The PDK used here is IHP SG13G2 with a modified .lib file: the timing, capacitance and power values were changed, while the .lef, .gds and wire RC files are unchanged. All results below are for the modified .lib, and differ from what the original PDK gives.

### src/rtl/uart_pkg.sv
// Shared UART definitions: receiver/transmitter FSM state encoding and default framing.
// Used by the RX sequencer, the TX side and the baud-rate generator.
package uart_pkg;

    typedef enum logic [1:0] {
        IDLE  = 2'd0,
        START = 2'd1,
        DATA  = 2'd2,
        STOP  = 2'd3
    } uart_state_t;

    localparam int DEF_OVERSAMPLING = 16;
    localparam int DEF_NB_DATA      = 8;
    localparam int DEF_SB_TICK      = 16;

    function automatic int max_int(input int a, input int b);
        return (a > b) ? a : b;
    endfunction

endpackage

### src/rtl/rx_sync_2ff.sv
// Two-flop synchroniser for an asynchronous level input; resets to 1 so an idle-high
// line does not produce a false edge when reset is released.
module rx_sync_2ff (
    input  logic clk,
    input  logic i_reset,
    input  logic i_async,
    output logic o_sync
);

    logic meta_reg;
    logic sync_reg;

    always_ff @(posedge clk or negedge i_reset) begin
        if (!i_reset) begin
            meta_reg <= 1'b1;
            sync_reg <= 1'b1;
        end else begin
            meta_reg <= i_async;
            sync_reg <= meta_reg;
        end
    end

    assign o_sync = sync_reg;

endmodule

### src/rtl/uart_rx_sequencer.sv
// UART receiver: start-bit detect, mid-bit sampling on the oversampling tick, LSB-first
// assembly and stop-bit check. Ticks are only consumed while a frame is in progress.
module uart_rx_sequencer
    import uart_pkg::*;
#(
    parameter int NB_DATA      = DEF_NB_DATA,
    parameter int OVERSAMPLING = DEF_OVERSAMPLING,
    parameter int SB_TICK      = DEF_SB_TICK
) (
    input  logic               clk,
    input  logic               i_reset,
    input  logic               i_tick,
    input  logic               i_rx,
    output logic [NB_DATA-1:0] o_data,
    output logic               o_rx_done,
    output logic               o_frame_err,
    output logic               o_busy
);

    localparam int S_W = $clog2(max_int(OVERSAMPLING, SB_TICK));
    localparam int N_W = $clog2(NB_DATA);

    localparam logic [S_W-1:0] HALF_LAST = S_W'(OVERSAMPLING / 2 - 1);
    localparam logic [S_W-1:0] BIT_LAST  = S_W'(OVERSAMPLING - 1);
    localparam logic [S_W-1:0] STOP_LAST = S_W'(SB_TICK - 1);
    localparam logic [N_W-1:0] DATA_LAST = N_W'(NB_DATA - 1);

    logic rx_s;

    uart_state_t        state_reg, state_next;
    logic [S_W-1:0]     s_cnt_reg, s_cnt_next;
    logic [N_W-1:0]     n_cnt_reg, n_cnt_next;
    logic [NB_DATA-1:0] shift_reg, shift_next;
    logic               frame_end;

    rx_sync_2ff u_rx_sync (
        .clk     (clk),
        .i_reset (i_reset),
        .i_async (i_rx),
        .o_sync  (rx_s)
    );

    always_ff @(posedge clk or negedge i_reset) begin
        if (!i_reset) begin
            state_reg <= IDLE;
            s_cnt_reg <= '0;
            n_cnt_reg <= '0;
            shift_reg <= '0;
        end else begin
            state_reg <= state_next;
            s_cnt_reg <= s_cnt_next;
            n_cnt_reg <= n_cnt_next;
            shift_reg <= shift_next;
        end
    end

    always_comb begin
        state_next = state_reg;
        s_cnt_next = s_cnt_reg;
        n_cnt_next = n_cnt_reg;
        shift_next = shift_reg;
        frame_end  = 1'b0;

        case (state_reg)
            // Start edge is taken immediately so the half-bit count is measured from it.
            IDLE: begin
                if (!rx_s) begin
                    state_next = START;
                    s_cnt_next = '0;
                end
            end
            START: begin
                if (i_tick) begin
                    if (s_cnt_reg == HALF_LAST) begin
                        s_cnt_next = '0;
                        if (!rx_s) begin
                            state_next = DATA;
                            n_cnt_next = '0;
                        end else begin
                            state_next = IDLE;
                        end
                    end else begin
                        s_cnt_next = s_cnt_reg + S_W'(1);
                    end
                end
            end
            DATA: begin
                if (i_tick) begin
                    if (s_cnt_reg == BIT_LAST) begin
                        s_cnt_next = '0;
                        shift_next = {rx_s, shift_reg[NB_DATA-1:1]};
                        if (n_cnt_reg == DATA_LAST) begin
                            state_next = STOP;
                        end else begin
                            n_cnt_next = n_cnt_reg + N_W'(1);
                        end
                    end else begin
                        s_cnt_next = s_cnt_reg + S_W'(1);
                    end
                end
            end
            STOP: begin
                if (i_tick) begin
                    if (s_cnt_reg == STOP_LAST) begin
                        state_next = IDLE;
                        s_cnt_next = '0;
                        frame_end  = 1'b1;
                    end else begin
                        s_cnt_next = s_cnt_reg + S_W'(1);
                    end
                end
            end
            default: state_next = IDLE;
        endcase
    end

    // Byte and error flag are captured together so they are coherent with the done pulse.
    always_ff @(posedge clk or negedge i_reset) begin
        if (!i_reset) begin
            o_data      <= '0;
            o_rx_done   <= 1'b0;
            o_frame_err <= 1'b0;
        end else begin
            o_rx_done <= frame_end;
            if (frame_end) begin
                o_data      <= shift_reg;
                o_frame_err <= ~rx_s;
            end
        end
    end

    assign o_busy = (state_reg != IDLE);

endmodule

### config.mk
export PLATFORM = ihp-sg13g2
export DESIGN_NAME = uart_rx_sequencer
export DESIGN_NICKNAME = d
export VERILOG_FILES = /design/src/rtl/uart_pkg.sv /design/src/rtl/rx_sync_2ff.sv /design/src/rtl/uart_rx_sequencer.sv
export SDC_FILE = /design/constraint.sdc
export NUM_CORES = 1
export LEC_CHECK = 0
export ABC_AREA = 1
export BUFFER_PORTS_ARGS = -buffer_cell sg13g2_buf_2
export CORE_MARGIN = 20
export CORE_UTILIZATION = 45
export DETAILED_ROUTE_END_ITERATION = 10
export GPL_ROUTABILITY_DRIVEN = 0
export LIB_FILES = /design/modified/sg13g2_stdcell_typ_1p20V_25C.lib
export PLACE_DENSITY = 0.75
export SLEW_MARGIN = 10
export SYNTH_ARGS = -nofsm -noshare
export SYNTH_HDL_FRONTEND = slang
export SYNTH_SLANG_ARGS = --single-unit
export TNS_END_PERCENT = 30
### constraint.sdc
create_clock -name clk -period 2 [get_ports clk]
set_input_delay 0.1 -clock clk [delete_from_list [all_inputs] [get_ports clk]]
set_output_delay 0.1 -clock clk [all_outputs]
set_load 0.05 [all_outputs]
### ihp-sg13g2_excerpts/config.mk
# Excerpt of ihp-sg13g2/config.mk
# A value set with ?= is a default, which the design's own settings replace.
export DONT_USE_CELLS += \
sg13g2_lgcp_1 \
sg13g2_sighold \
sg13g2_slgcp_1 \
sg13g2_dfrbp_2
export IO_PLACER_V ?= Metal2
export IO_PLACER_H ?= Metal3
export CORE_MARGIN ?= 17.5
export PLACE_DENSITY ?= 0.65
export MIN_ROUTING_LAYER    ?= Metal2
export MAX_ROUTING_LAYER    ?= Metal5
### ihp-sg13g2_excerpts/tech.lef
# Excerpt of ihp-sg13g2/lef/sg13g2_tech.lef
LAYER Metal1
  TYPE ROUTING ;
  DIRECTION HORIZONTAL ;
  PITCH 0.42 ;
  WIDTH 0.16 ;
END Metal1
LAYER Metal2
  TYPE ROUTING ;
  DIRECTION VERTICAL ;
  PITCH 0.48 ;
  WIDTH 0.20 ;
END Metal2
LAYER Metal3
  TYPE ROUTING ;
  DIRECTION HORIZONTAL ;
  PITCH 0.42 ;
  WIDTH 0.20 ;
END Metal3
LAYER Metal4
  TYPE ROUTING ;
  DIRECTION VERTICAL ;
  PITCH 0.48 ;
  WIDTH 0.20 ;
END Metal4
LAYER Metal5
  TYPE ROUTING ;
  DIRECTION HORIZONTAL ;
  PITCH 0.42 ;
  WIDTH 0.20 ;
END Metal5
# Excerpt of ihp-sg13g2/lef/sg13g2_stdcell.lef
SITE CoreSite
  CLASS CORE ;
  SIZE 0.48 BY 3.78 ;
END CoreSite
### ihp-sg13g2_excerpts/setRC.tcl
# Excerpt of ihp-sg13g2/setRC.tcl
# Resistance in kohm and capacitance in pF, per um of wire. Final timing uses extracted values instead.
set_layer_rc -layer Metal2 -resistance 2.53519E-03 -capacitance 1.69121E-04
set_layer_rc -layer Metal3 -resistance 1.54329E-03 -capacitance 1.82832E-04
set_layer_rc -layer Metal4 -resistance 6.31424E-04 -capacitance 1.66454E-04
set_layer_rc -layer Metal5 -resistance 6.84051E-04 -capacitance 8.57431E-05
set_wire_rc -signal -resistance 2.07259E-03 -capacitance 1.73072E-04
set_wire_rc -clock -resistance 2.48603E-03 -capacitance 1.44812E-04
### ihp-sg13g2_excerpts/modified/cells.lib
/* modified .lib: these are not the original PDK's values */
/* Excerpt of the modified library that the flow read. Cells: for some kinds of gate, the type with
   the most total area after synthesis of the first run. It also covers part of the worst setup path
   after synthesis of the first run. Delay tables are given for some arcs of that path, cut to the
   rows and columns near its slews and loads. The other tables are samples, cut to their first index
   points. Everything else is left out. */
/* /design/modified/sg13g2_stdcell_typ_1p20V_25C.lib (modified) */
library (sg13g2_stdcell_typ_1p20V_25C) {
  delay_model : table_lookup;
  capacitive_load_unit (1,pf);
  leakage_power_unit : "1pW";
  time_unit : "1ns";
  voltage_unit : "1V";
  nom_voltage : 1.2;
  power_lut_template (POWER_7x7ds1) {
    variable_1 : input_transition_time;
    variable_2 : total_output_net_capacitance;
  }
  lu_table_template (TIMING_DELAY_7x7ds1) {
    variable_1 : input_net_transition;
    variable_2 : total_output_net_capacitance;
  }
  power_lut_template (passive_POWER_7x1ds1) {
    variable_1 : input_transition_time;
  }
  cell (sg13g2_a21oi_1) {
    area : 9.072;
    cell_leakage_power : 215.217;
    pin (Y) {
      direction : "output";
      function : "!((A1*A2)+B1)";
      timing () {
        related_pin : "A1";
        timing_sense : negative_unate;
        timing_type : combinational;
        cell_rise (TIMING_DELAY_7x7ds1) {
          index_1 ("0.0186, 0.0966, 0.174");
          index_2 ("0.001, 0.0234");
          values ( \
            "0.0600451, 0.22874", \
            "0.0929892, 0.270287", \
            "0.111023, 0.305219" \
          );
        }
      }
    }
    pin (A1) {
      direction : "input";
      capacitance : 0.00367698;
      rise_capacitance : 0.00364282;
      fall_capacitance : 0.00371114;
    }
    pin (A2) {
      direction : "input";
      capacitance : 0.00372038;
      rise_capacitance : 0.0037769;
      fall_capacitance : 0.00366386;
    }
    pin (B1) {
      direction : "input";
      capacitance : 0.00351151;
      rise_capacitance : 0.00359754;
      fall_capacitance : 0.0034255;
    }
  }
  cell (sg13g2_buf_16) {
    area : 45.36;
    cell_leakage_power : 2064.23;
    pin (X) {
      direction : "output";
      function : "A";
      timing () {
        related_pin : "A";
        timing_sense : positive_unate;
        timing_type : combinational;
        cell_rise (TIMING_DELAY_7x7ds1) {
          index_1 ("0.0186, 0.0966, 0.174");
          index_2 ("0.001, 0.3744");
          values ( \
            "0.0833947, 0.193614", \
            "0.139479, 0.251476", \
            "0.175859, 0.29086" \
          );
        }
      }
    }
    pin (A) {
      direction : "input";
      capacitance : 0.0167089;
      rise_capacitance : 0.0169891;
      fall_capacitance : 0.0164287;
    }
  }
  cell (sg13g2_dfrbpq_1) {
    area : 48.9888;
    cell_leakage_power : 842.351;
    pin (Q) {
      direction : "output";
      function : "IQ";
      timing () {
        related_pin : "CLK";
        timing_sense : non_unate;
        timing_type : rising_edge;
        cell_fall (TIMING_DELAY_7x7ds1) {
          index_1 ("0.0186, 0.0966");
          index_2 ("0.0234, 0.039, 0.0648");
          values ( \
            "0.19448, 0.22667, 0.279799", \
            "0.229573, 0.261891, 0.314992" \
          );
        }
      }
    }
    pin (CLK) {
      direction : "input";
      capacitance : 0.00299125;
      rise_capacitance : 0.0032069;
      fall_capacitance : 0.00273967;
      internal_power () {
        rise_power (passive_POWER_7x1ds1) {
          index_1 ("0.0186, 0.0966, 0.174");
          values ( \
            "0.0145818, 0.0140719, 0.0141067" \
          );
        }
      }
    }
    pin (D) {
      direction : "input";
      capacitance : 0.00153319;
      rise_capacitance : 0.00152229;
      fall_capacitance : 0.0015441;
    }
    pin (RESET_B) {
      direction : "input";
      capacitance : 0.00549359;
      rise_capacitance : 0.00550432;
      fall_capacitance : 0.00548465;
    }
    ff (IQ,IQN) {
      clear : "RESET_B'";
      clocked_on : "CLK";
      next_state : "D";
    }
  }
  cell (sg13g2_inv_1) {
    area : 5.4432;
    cell_leakage_power : 74.9738;
    pin (Y) {
      direction : "output";
      function : "!(A)";
      timing () {
        related_pin : "A";
        timing_sense : negative_unate;
        timing_type : combinational;
        cell_rise (TIMING_DELAY_7x7ds1) {
          index_1 ("0.0186, 0.0966, 0.174");
          index_2 ("0.001, 0.0234");
          values ( \
            "0.0246776, 0.101876", \
            "0.0478001, 0.152855", \
            "0.0593512, 0.193236" \
          );
        }
      }
    }
    pin (A) {
      direction : "input";
      capacitance : 0.00355564;
      rise_capacitance : 0.00361981;
      fall_capacitance : 0.00349148;
    }
  }
  cell (sg13g2_nand2_1) {
    area : 7.2576;
    cell_leakage_power : 125.118;
    pin (Y) {
      direction : "output";
      function : "!(A*B)";
      timing () {
        related_pin : "A";
        timing_sense : negative_unate;
        timing_type : combinational;
        cell_rise (TIMING_DELAY_7x7ds1) {
          index_1 ("0.0186, 0.0966, 0.174, 0.3294, 0.6408");
          index_2 ("0.001, 0.0234");
          values ( \
            "0.0268072, 0.102495", \
            "0.0515726, 0.152825", \
            "0.0639316, 0.192703", \
            "0.0794552, 0.254508", \
            "0.0970797, 0.344241" \
          );
        }
      }
      timing () {
        related_pin : "B";
        timing_sense : negative_unate;
        timing_type : combinational;
        cell_fall (TIMING_DELAY_7x7ds1) {
          index_1 ("0.0186, 0.0966, 0.174");
          index_2 ("0.001, 0.0234, 0.039, 0.0648");
          values ( \
            "0.0413719, 0.151247, 0.226394, 0.350599", \
            "0.0704394, 0.194771, 0.270843, 0.395355", \
            "0.087286, 0.231704, 0.311522, 0.437743" \
          );
        }
      }
      internal_power () {
        related_pin : "B";
        rise_power (POWER_7x7ds1) {
          index_1 ("0.0186, 0.0966");
          index_2 ("0.001, 0.0234, 0.039");
          values ( \
            "0.00270459, 0.00290915, 0.00287493", \
            "0.00249308, 0.00272041, 0.00272762" \
          );
        }
      }
    }
    pin (A) {
      direction : "input";
      capacitance : 0.00323224;
      rise_capacitance : 0.00327896;
      fall_capacitance : 0.00318553;
    }
    pin (B) {
      direction : "input";
      capacitance : 0.00333549;
      rise_capacitance : 0.00346755;
      fall_capacitance : 0.00320342;
    }
  }
  cell (sg13g2_nor2b_1) {
    area : 9.072;
    cell_leakage_power : 152.402;
    pin (Y) {
      direction : "output";
      function : "!(A+!B_N)";
      timing () {
        related_pin : "B_N";
        timing_sense : positive_unate;
        timing_type : combinational;
        cell_fall (TIMING_DELAY_7x7ds1) {
          index_1 ("0.0186, 0.0966");
          index_2 ("0.001, 0.0234");
          values ( \
            "0.0942859, 0.18067", \
            "0.147718, 0.235992" \
          );
        }
      }
    }
    pin (A) {
      direction : "input";
      capacitance : 0.00377129;
      rise_capacitance : 0.00386662;
      fall_capacitance : 0.00367596;
    }
    pin (B_N) {
      direction : "input";
      capacitance : 0.00292305;
      rise_capacitance : 0.00296201;
      fall_capacitance : 0.0028841;
    }
  }
  cell (sg13g2_o21ai_1) {
    area : 9.072;
    cell_leakage_power : 236.817;
    pin (Y) {
      direction : "output";
      function : "!((A1+A2)*B1)";
      timing () {
        related_pin : "A1";
        timing_sense : negative_unate;
        timing_type : combinational;
        cell_rise (TIMING_DELAY_7x7ds1) {
          index_1 ("0.0186, 0.0966, 0.174");
          index_2 ("0.001, 0.0234, 0.039");
          values ( \
            "0.0614942, 0.205737, 0.304505", \
            "0.0877204, 0.235549, 0.334578", \
            "0.104773, 0.261064, 0.360455" \
          );
        }
      }
      internal_power () {
        related_pin : "B1";
        rise_power (POWER_7x7ds1) {
          index_1 ("0.0186, 0.0966");
          index_2 ("0.001, 0.0234, 0.039");
          values ( \
            "0.00239933, 0.00312693, 0.00311613", \
            "0.00218205, 0.00279254, 0.00284775" \
          );
        }
      }
    }
    pin (A1) {
      direction : "input";
      capacitance : 0.00387728;
      rise_capacitance : 0.00398381;
      fall_capacitance : 0.00377076;
    }
    pin (A2) {
      direction : "input";
      capacitance : 0.00384169;
      rise_capacitance : 0.00405667;
      fall_capacitance : 0.00362671;
    }
    pin (B1) {
      direction : "input";
      capacitance : 0.00369107;
      rise_capacitance : 0.00379456;
      fall_capacitance : 0.00358759;
    }
  }
}
(results with the modified .lib)
-- Cells and area after synthesis of the first run, for the excerpt's cell types
- cells by type (cell ; count ; area of all instances (µm²)):
    dfrbpq_1 ; 29 ; 1420.7
    nand2_1 ; 46 ; 333.8
    o21ai_1 ; 23 ; 208.7
    inv_1 ; 27 ; 147.0
    buf_16 ; 1 ; 45.4
    a21oi_1 ; 2 ; 18.1
    nor2b_1 ; 1 ; 9.1
    other types (7) ; 20 ; 194.1
    total ; 149 ; 2376.9

-- Slew, load and delay along the worst setup path after synthesis of the first run
No wires, ideal clock.
- path type: reg-to-reg
- clock arrival at the launching flip-flop: 0.0000 ns
- arcs (cell ; timing arc ; edges ; input transition (ns) ; fanout ; output load (pF) ; arc delay (ns) ; arrival at the output (ns)):
    dfrbpq_1 ; CLK to Q ; rise to fall ; 0.0000 ; 7 ; 0.0236 ; 0.1866 ; 0.1866
    inv_1 ; A to Y ; fall to rise ; 0.0738 ; 2 ; 0.0068 ; 0.0659 ; 0.2525
    nand2_1 ; B to Y ; rise to fall ; 0.0549 ; 2 ; 0.0532 ; 0.3155 ; 0.5680
    nand2_1 ; A to Y ; fall to rise ; 0.3575 ; 3 ; 0.0113 ; 0.1645 ; 0.7325
    nand2_1 ; B to Y ; rise to fall ; 0.1375 ; 2 ; 0.0064 ; 0.1117 ; 0.8442
    nand2_1 ; A to Y ; fall to rise ; 0.0722 ; 2 ; 0.0071 ; 0.0694 ; 0.9136
    nand2b_1 ; B to Y ; rise to fall ; 0.0578 ; 1 ; 0.0029 ; 0.0685 ; 0.9821
    nor2b_1 ; B_N to Y ; fall to fall ; 0.0423 ; 1 ; 0.0015 ; 0.1126 ; 1.0947
- arrival time: 1.0947 ns
- required time: 1.8864 ns
- setup slack: 0.7917 ns

(results with the modified .lib)
==> results.cfg, run 1 <==
[die]
initial_core_utilization = 0.482
design.core.area_um2 = 4930
die_w_um = 113
die_h_um = 113
dieArea_um2 = 12700
floorplan.tapcells = 0
floorplan.rows = 18
floorplan.io_pins = 15

[setup_path]
setup.worst_path.end_class = flip-flop
crit_arrival_ps = 1630
worst-r2r-setup-slack_ps = 590
required_ps = 2220
crit-reg2reg-capture = o_data[2]
crit_chain = nand3_1 > inv_2 > nand2_2 > inv_2 > nand3_1 > buf_1 > nand2_1 > o21ai_1
cp_slowest_stage_delay_ps = 300
critPathSlowestCell = sg13g2_buf_1
startpoint_type = flip-flop
worstReg2RegStart = s_cnt_reg[0]
timing.critical_path.fanout_max = 8
crit_path_start = s_cnt_reg[0]
cp.buffers_inverters = 3
worst_r2r_path_depth = 8
worstSetupPathType = reg2reg
path_delay_family = simple AND/OR/NAND/NOR gates

[global_route]
grt.metal3_usage = 0.0632
grt.metal2_usage = 0.115
grt_antenna_before_repair = 0
grt_use_metal4 = 0.00116
first_global_vias = 1030
grt_pass1_wl_um = 5880
grt_overflow = 0
maximum_number_of_pins_on_one_net_before_global_route_repair = 9
groute.usage.overall = 0.0431
grt.busiest_layer = Metal2

[clock_tree]
hold_buffers = 1
worstSkewPairLatency_ps = 340
max-clock-path-buffers = 2
numCtsBuffers = 9
tritoncts_num_sinks = 29
cts_tree = done
clk_pin_slew_ps = 60
htree_levels = 3
post-cts-setup-buffers = 0
post_cts_resize_count = 0
clock_tree.root_cell = sg13g2_buf_4

[place]
placement.io_buffers = 14
hpwlAfterDp_um = 2710
dpl-instance-area_um2 = 2490

[hold_path]
hold_crit_endpoint = s_cnt_reg[3]
min_path_type = in2reg
worstHoldStart = i_tick
hold-path-cell-count = 3

[layout]
layout_commonest_cell = sg13g2_nand2_1
finalInstanceArea_um2 = 2650
num_antenna_cells = 0
area_growth_syn_to_layout_pct = 11.6
layout.nets = 184
mostFrequentLayoutCells = 46 x sg13g2_nand2_1, 30 x sg13g2_inv_1, 29 x sg13g2_dfrbpq_1, 23 x sg13g2_o21ai_1, 15 x sg13g2_buf_2
drive_gt1_frac = 0.155
nFillCells = 288
post-route-util = 0.538

[logic_synthesis]
yosys_register_bits = 29
synthesis.nets = 153
synthesis.area_per_instance_um2 = 16.0
syn_inst = 149
synth_sequential_area_ratio = 0.598
yosys.area.top_type_share = 0.598
netlist-cell-type-count = 14
area_leader_netlist = sg13g2_dfrbpq_1
postSynth.topFlopCell = sg13g2_dfrbpq_1
yosysWarningCount = 1
syn-cell-area_um2 = 2380
post_synth_main_area_contributors = sg13g2_dfrbpq_1 60%, sg13g2_nand2_1 14%, sg13g2_o21ai_1 8.8%, sg13g2_inv_1 6.2%, sg13g2_nand3_1 3.4%

[outcome]
result_of_the_run = finished clean

[power_and_ir_drop]
power.ir.vdd_worst_mv = 3.16
static-leakage-power_nw = 208
p_per_area_nw_per_um2 = 680

[timing]
unrepaired_setup_endpoints_after_global_routing = no
setup_viol_count_final = 0
relSlewSlack = 0.858
maxClockFrequency_ghz = 0.708
worst_pin_slew_ps = 357
hold_viol = 0
final.period_utilization = 0.706
min_period_ps = 1410
totalNegativeSetupSlack_ps = 0
maxSlewViolCount = 0
fanout_violations = 0
fin_worst_hold_slack_ps = 20.9
worst_clock_skew_ps = 5.99

[detailed_routing]
detail_route.first_pass.iterations = 4
wl_per_cell_um = 19.3
final_wl_um = 3490
initial_drc_count = 110
route.vias.total = 1012
drc = 0
viasPerCell = 5.59
ant_nets = 0

[run]
cap_violations = 0
## report_power, final
part	internal (mW)	switching (mW)
Combinational	0.0922	0.167
Sequential	1.15	0.0375
Clock	0.218	0.143
Total	1.46	0.347
## kinds of logic (layout without fill, tap and decap cells)
kind of cell | Yosys count | count (layout) | share of synthesized area
and+or+nand+nor | 63 | 63 | 0.208
AOI/OAI and AO/OA | 25 | 25 | 0.0954
DFF | 29 | 29 | 0.598
buffers and inverters | 32 | 64 | 0.0992
## routing by layer
metal   vias up  routed length, um
Metal1      548                  -
Metal2      434               1960
Metal3       28               1400
Metal4        2                125
Metal5        -                  3
## worst max-delay path by stage
stage,endpoint,slack (ps),cells after the start
after floorplan,s_cnt_reg[1],790,7
after global placement,o_data[2],660,8
after detailed placement,o_data[2],600,8
after CTS,o_data[2],580,8
after global routing,o_frame_err,380,8
final,o_data[2],590,8
## final cells by class
class | instances | area [um2] | area share
sequential | 29 | 1420 | 0.536
inverter | 29 | 161 | 0.0609
clock inverter | 3 | 16.3 | 0.00616
multi-input combinational | 88 | 720 | 0.272
clock buffer | 9 | 131 | 0.0492
timing repair buffer | 23 | 203 | 0.0766
## metrics by stage
| stage | power, mW | setup WS (ps) | instances |
|---|---|---|---|
| after floorplan | 1.39 | 792 | 149 |
| after global placement | 1.44 | 658 | 168 |
| after detailed placement | 1.46 | 599 | 168 |
| after CTS | 1.81 | 581 | 181 |
| after global routing | 1.88 | 375 | 181 |
| final | 1.80 | 588 | 181 |
## worst register-to-register path, stage delays in order (launching register included)
cell	delay, ps
sg13g2_dfrbpq_1	210
sg13g2_nand3_1	240
sg13g2_inv_2	90
sg13g2_nand2_2	80
sg13g2_inv_2	60
sg13g2_nand3_1	200
sg13g2_buf_1	300
sg13g2_nand2_1	80
sg13g2_o21ai_1	50
## synthesized netlist by cell type (2+ instances only)
cell             number
sg13g2_buf_4          2
sg13g2_nand3_1        9
sg13g2_nand4_1        2
sg13g2_nand2_1       46
sg13g2_nand2_2        2
sg13g2_inv_1         27
sg13g2_dfrbpq_1      29
sg13g2_o21ai_1       23
sg13g2_nand2b_1       2
sg13g2_a21oi_1        2
sg13g2_inv_2          2
Note: power is estimated with default switching activity, not from simulation.
==> run 2: changes to the inputs <==
clock period = 1.43 ns   (was 2 ns; I/O delays follow)
(results with the modified .lib)
==> run 2 against run 1 <==
Compared with the run above:
- count of clock-buffer cells in the layout unchanged
- sequential power rose by 41%
- non-clock buffer count up 7
- first-iteration DRC count is 16% lower
- setup slack lost 470 ps
- total power increased by 42%
- largest cell class unchanged
==> results.cfg, run 2 (same netlist as run 1, synthesis figures left out) <==
[power_and_ir_drop]
clockPowerShare = 0.198
pwr-share-comb = 0.154
p_per_area_nw_per_um2 = 936
intPower_mw = 2.06
power.switching_fraction = 0.195
static-leakage-power_nw = 209
power.sequential.fraction = 0.649
power.switching_uw = 497
power.ir.vdd_worst_mv = 6.56

[die]
design.core.area_um2 = 4930
die_w_um = 113
initial_core_utilization = 0.482
floorplan.rows = 18
floorplan.io_pins = 15
floorplan.tapcells = 0
dieArea_um2 = 12700
die_h_um = 113

[layout]
layout.nets = 191
area.sequential_um2 = 1420
multi_input_comb_area_um2 = 720
nFillCells = 266
num_antenna_cells = 0
drive_gt1_frac = 0.154
mostFrequentLayoutCells = 46 x sg13g2_nand2_1, 30 x sg13g2_inv_1, 29 x sg13g2_dfrbpq_1, 23 x sg13g2_o21ai_1, 15 x sg13g2_buf_2
finalInstanceArea_um2 = 2730
layout_commonest_cell = sg13g2_nand2_1
area_growth_syn_to_layout_pct = 14.8
post-route-util = 0.553

[clock_tree]
numCtsBuffers = 9
clk_pin_slew_ps = 60
cts_tree = done
htree_levels = 3
max-clock-path-buffers = 2
clock_tree.root_cell = sg13g2_buf_4
tritoncts_num_sinks = 29
worstSkewPairLatency_ps = 350

[timing]
hold_viol = 0
maxClockFrequency_ghz = 0.764
worst_pin_slew_ps = 359
fanout_violations = 0
worst_clock_skew_ps = 4.80
relSlewSlack = 0.857
setup_viol_count_final = 0
final.period_utilization = 0.915
totalNegativeSetupSlack_ps = 0
unrepaired_setup_endpoints_after_global_routing = yes
min_period_ps = 1310
maxSlewViolCount = 0

[place]
placement.io_buffers = 14
hpwlAfterDp_um = 2710
dpl-instance-area_um2 = 2500

[global_route]
grt_antenna_before_repair = 0
first_global_vias = 992
groute.usage.overall = 0.0446
grt_pass1_wl_um = 5960
grt_overflow = 0
maximum_number_of_pins_on_one_net_before_global_route_repair = 9

[outcome]
result_of_the_run = finished clean

[setup_path]
cp_slowest_stage_delay_ps = 210
worstSetupPathType = reg2reg
timing.critical_path.fanout_max = 5
setup.worst_path.end_class = flip-flop
startpoint_type = flip-flop
required_ps = 1670
crit_chain = inv_1 > nand2_1 > inv_1 > o21ai_1 > o21ai_1 > buf_1 > nand3_1 > nand2_1
critPathSlowestCell = sg13g2_dfrbpq_1
crit_arrival_ps = 1550

[run]
cap_violations = 0

[hold_path]
min_path_type = in2reg

[detailed_routing]
detail_route.first_pass.iterations = 4
drc = 0
metal3WireLength_um = 1500
viasPerCell = 5.60
route.vias.total = 1052
metal4_length_um = 112
initial_drc_count = 92
ant_nets = 0
wl_per_cell_um = 19.9
final_wl_um = 3750
routedLengthmetal2_um = 2140
## run 2: cell count changes in the layout (fill, tap and decap cells not counted)
cell                  delta
sg13g2_dlygate4sd3_1     +2
sg13g2_buf_4             +1
sg13g2_buf_1             +4
## run 2: layer usage
| metal | GRT usage | vias up | part of all wire |
|---|---|---|---|
| Metal4 | 0 | 0 | 0.030 |
| Metal2 | 0.125 | 460 | 0.57 |
| Metal1 | - | 562 | - |
| Metal3 | 0.0621 | 30 | 0.40 |
| Metal5 | 0 | - | 0 |
## run 2: repair_timing
item | 4_1_cts | 5_1_grt
hold buffers | 2 | 1
setup buffers | 0 | 3
hold endpoints to repair | 2 | 3
gates resized for setup | 0 | 3
endpoints found under the setup margin | 0 | 11
## run 2: area by class of cell
cell class,instances,share of cell area
inverter,29,0.0592
sequential,29,0.521
clock buffer,9,0.0479
multi-input combinational,88,0.264
timing repair buffer,30,0.102
clock inverter,3,0.00598
## run 2: power by group through the flow
stage	registers [mW]	logic, mW	clock network (mW)
after floorplan	1.67	0.270	0
after global placement	1.67	0.336	0
after detailed placement	1.68	0.356	0
after CTS	1.65	0.366	0.513
after global routing	1.66	0.432	0.553
final	1.66	0.392	0.505
## run 2: stage by stage
step	power (mW)	cells	hold slack, ps	setup slack, ps
floorplan	1.94	149	124	222
global placement	2.01	170	172	230
detailed placement	2.04	170	174	131
CTS	2.53	184	5.89	85.9
global route	2.65	188	66.6	-9.65
finish	2.55	188	66.8	121
## run 2: final timing paths
| path | startpoint | depth (start not counted) | slack [ps] | to |
|---|---|---|---|---|
| hold / removal | i_tick | 3 | 70 | s_cnt_reg[0] |
| min in group asynchronous | i_reset | 2 | 550 | u_rx_sync.meta_reg |
| max in group asynchronous | i_reset | 3 | 410 | o_data[2] |
| hold reg to reg | u_rx_sync.meta_reg | 0 | 190 | u_rx_sync.o_sync |
| setup reg to reg | state_reg[0] | 8 | 120 | n_cnt_reg[0] |
| setup / recovery | state_reg[0] | 8 | 120 | n_cnt_reg[0] |
## run 2: worst max-delay path, delay by kind of cell, from the launching register on
kind,cells,cell delay [ps]
and+or+nand+nor,3,260
DFF,1,210
buffers and inverters,3,420
AOI/OAI and AO/OA,2,310
==> run 3: changes to the inputs <==
RECOVER_POWER = 100   (was not set)
(results with the modified .lib)
==> run 3 against run 2 <==
Compared with the run above:
- critical endpoint is now o_data[2]
- die area stayed put
- core utilization is 0.55 points lower
- cell count unchanged
- count of clock-buffer cells in the layout stayed put
- critical path depth decreased by 1
==> results.cfg, run 3 (same netlist as run 1, synthesis figures left out) <==
[detailed_routing]
initial_drc_count = 77
ant_nets = 0
route.vias.total = 1062
wl_per_cell_um = 19.8
final_wl_um = 3720
detail_route.first_pass.iterations = 4
drc = 0
viasPerCell = 5.65

[clock_tree]
cts_tree = done
worstSkewPairLatency_ps = 350
clock_tree.root_cell = sg13g2_buf_4
numCtsBuffers = 9
tritoncts_num_sinks = 29
htree_levels = 3
clk_pin_slew_ps = 60
max-clock-path-buffers = 2

[global_route]
maximum_number_of_pins_on_one_net_before_global_route_repair = 9
grt_pass1_wl_um = 5960
groute.usage.overall = 0.0446
first_global_vias = 992
grt_overflow = 0
grt_antenna_before_repair = 0

[setup_path]
crit_chain = nand3_1 > inv_2 > nand2_2 > inv_2 > nand3_1 > buf_2 > o21ai_1
worst-r2r-setup-slack_ps = 120
timing.critical_path.fanout_max = 8
worst_setup_path_endpoint = o_data[2]
required_ps = 1640
setup.worst_path.end_class = flip-flop
crit_path_start = s_cnt_reg[0]
crit-reg2reg-capture = o_data[2]
crit_arrival_ps = 1530
critPathSlowestCell = sg13g2_buf_2
cp_slowest_stage_delay_ps = 270
worstReg2RegStart = s_cnt_reg[0]
worst_r2r_path_depth = 7
startpoint_type = flip-flop
worstSetupPathType = reg2reg

[die]
die_w_um = 113
initial_core_utilization = 0.482
design.core.area_um2 = 4930
floorplan.rows = 18
floorplan.tapcells = 0
die_h_um = 113
dieArea_um2 = 12700
floorplan.io_pins = 15

[layout]
post-route-util = 0.548
stdcell_count = 188
area_growth_syn_to_layout_pct = 13.7
finalInstanceArea_um2 = 2700
layout.nets = 191
layout_commonest_cell = sg13g2_nand2_1
mostFrequentLayoutCells = 46 x sg13g2_nand2_1, 30 x sg13g2_inv_1, 29 x sg13g2_dfrbpq_1, 23 x sg13g2_o21ai_1, 23 x sg13g2_buf_1
drive_gt1_frac = 0.0904
nFillCells = 272
num_antenna_cells = 0

[power_and_ir_drop]
p_per_area_nw_per_um2 = 943
static-leakage-power_nw = 209
power.ir.vdd_worst_mv = 6.51
fin_total_pwr_mw = 2.55

[timing]
min_period_ps = 1310
worst_clock_skew_ps = 5.38
unrepaired_setup_endpoints_after_global_routing = yes
worst_pin_slew_ps = 356
fanout_violations = 0
final.period_utilization = 0.919
relSlewSlack = 0.858
maxSlewViolCount = 0
hold_viol = 0
maxClockFrequency_ghz = 0.761
setup_viol_count_final = 0
fin_worst_hold_slack_ps = 65.5

[outcome]
result_of_the_run = finished clean

[place]
dpl-instance-area_um2 = 2500
placement.io_buffers = 14
post_placement_cell_count = 170
hpwlAfterDp_um = 2710

[hold_path]
min_path_type = in2reg

[run]
cap_violations = 0
## run 3: cell count changes in the layout (fill, tap and decap cells not counted)
cell,delta
sg13g2_buf_4,-1
sg13g2_buf_1,+12
sg13g2_buf_2,-11
## run 3: worst min path at each step
stage                         end          startpoint  cells after the start
2_1_floorplan  u_rx_sync.meta_reg                i_rx                      1
3_3_place_gp     u_rx_sync.o_sync  u_rx_sync.meta_reg                      0
3_5_place_dp     u_rx_sync.o_sync  u_rx_sync.meta_reg                      0
4_1_cts        u_rx_sync.meta_reg             i_reset                      1
5_1_grt              s_cnt_reg[0]              i_tick                      3
6_report             s_cnt_reg[0]              i_tick                      3
## run 3: report_power, final
| group | switching, mW | internal [mW] | total [mW] |
|---|---|---|---|
| sequential | 0.0541 | 1.60 | 1.66 |
| combinational | 0.242 | 0.145 | 0.387 |
| clock | 0.201 | 0.304 | 0.505 |
## run 3: worst max-delay path: cells and delay by family (launching register included)
family          cells  cell delay (ps)
simple gates        3              440
buf+inv             3              410
flops               1              210
compound gates      1              130
## run 3: metrics by stage
| stage | setup WS [ps] | setup TNS [ps] |
|---|---|---|
| floorplan | 222 | 0 |
| global placement | 230 | 0 |
| detailed placement | 131 | 0 |
| CTS | 85.9 | 0 |
| global route | -9.65 | -16.0 |
| finish | 116 | 0 |
## run 3: what timing repair did
item / CTS / global route
setup buffers: 0 / 3
endpoints found under the hold margin: 2 / 3
endpoints found under the setup margin: 0 / 11
resized for setup: 0 / 3
hold buffers: 2 / 1
## run 3: cell type report
type	count	area [um2]	area share
clock buffers	9	131	0.0484
flip-flops and latches	29	1420	0.526
repair buffers	30	252	0.0934
multi-input cells	88	720	0.267
inverters	29	161	0.0598
clock inverters	3	16.3	0.00604
## run 3: routing by layer
metal | vias up | track usage | routed length (um)
Metal5 | - | 0 | 0
Metal4 | 0 | 0 | 131
Metal3 | 34 | 0.0621 | 1480
Metal2 | 465 | 0.125 | 2100
Metal1 | 563 | - | -
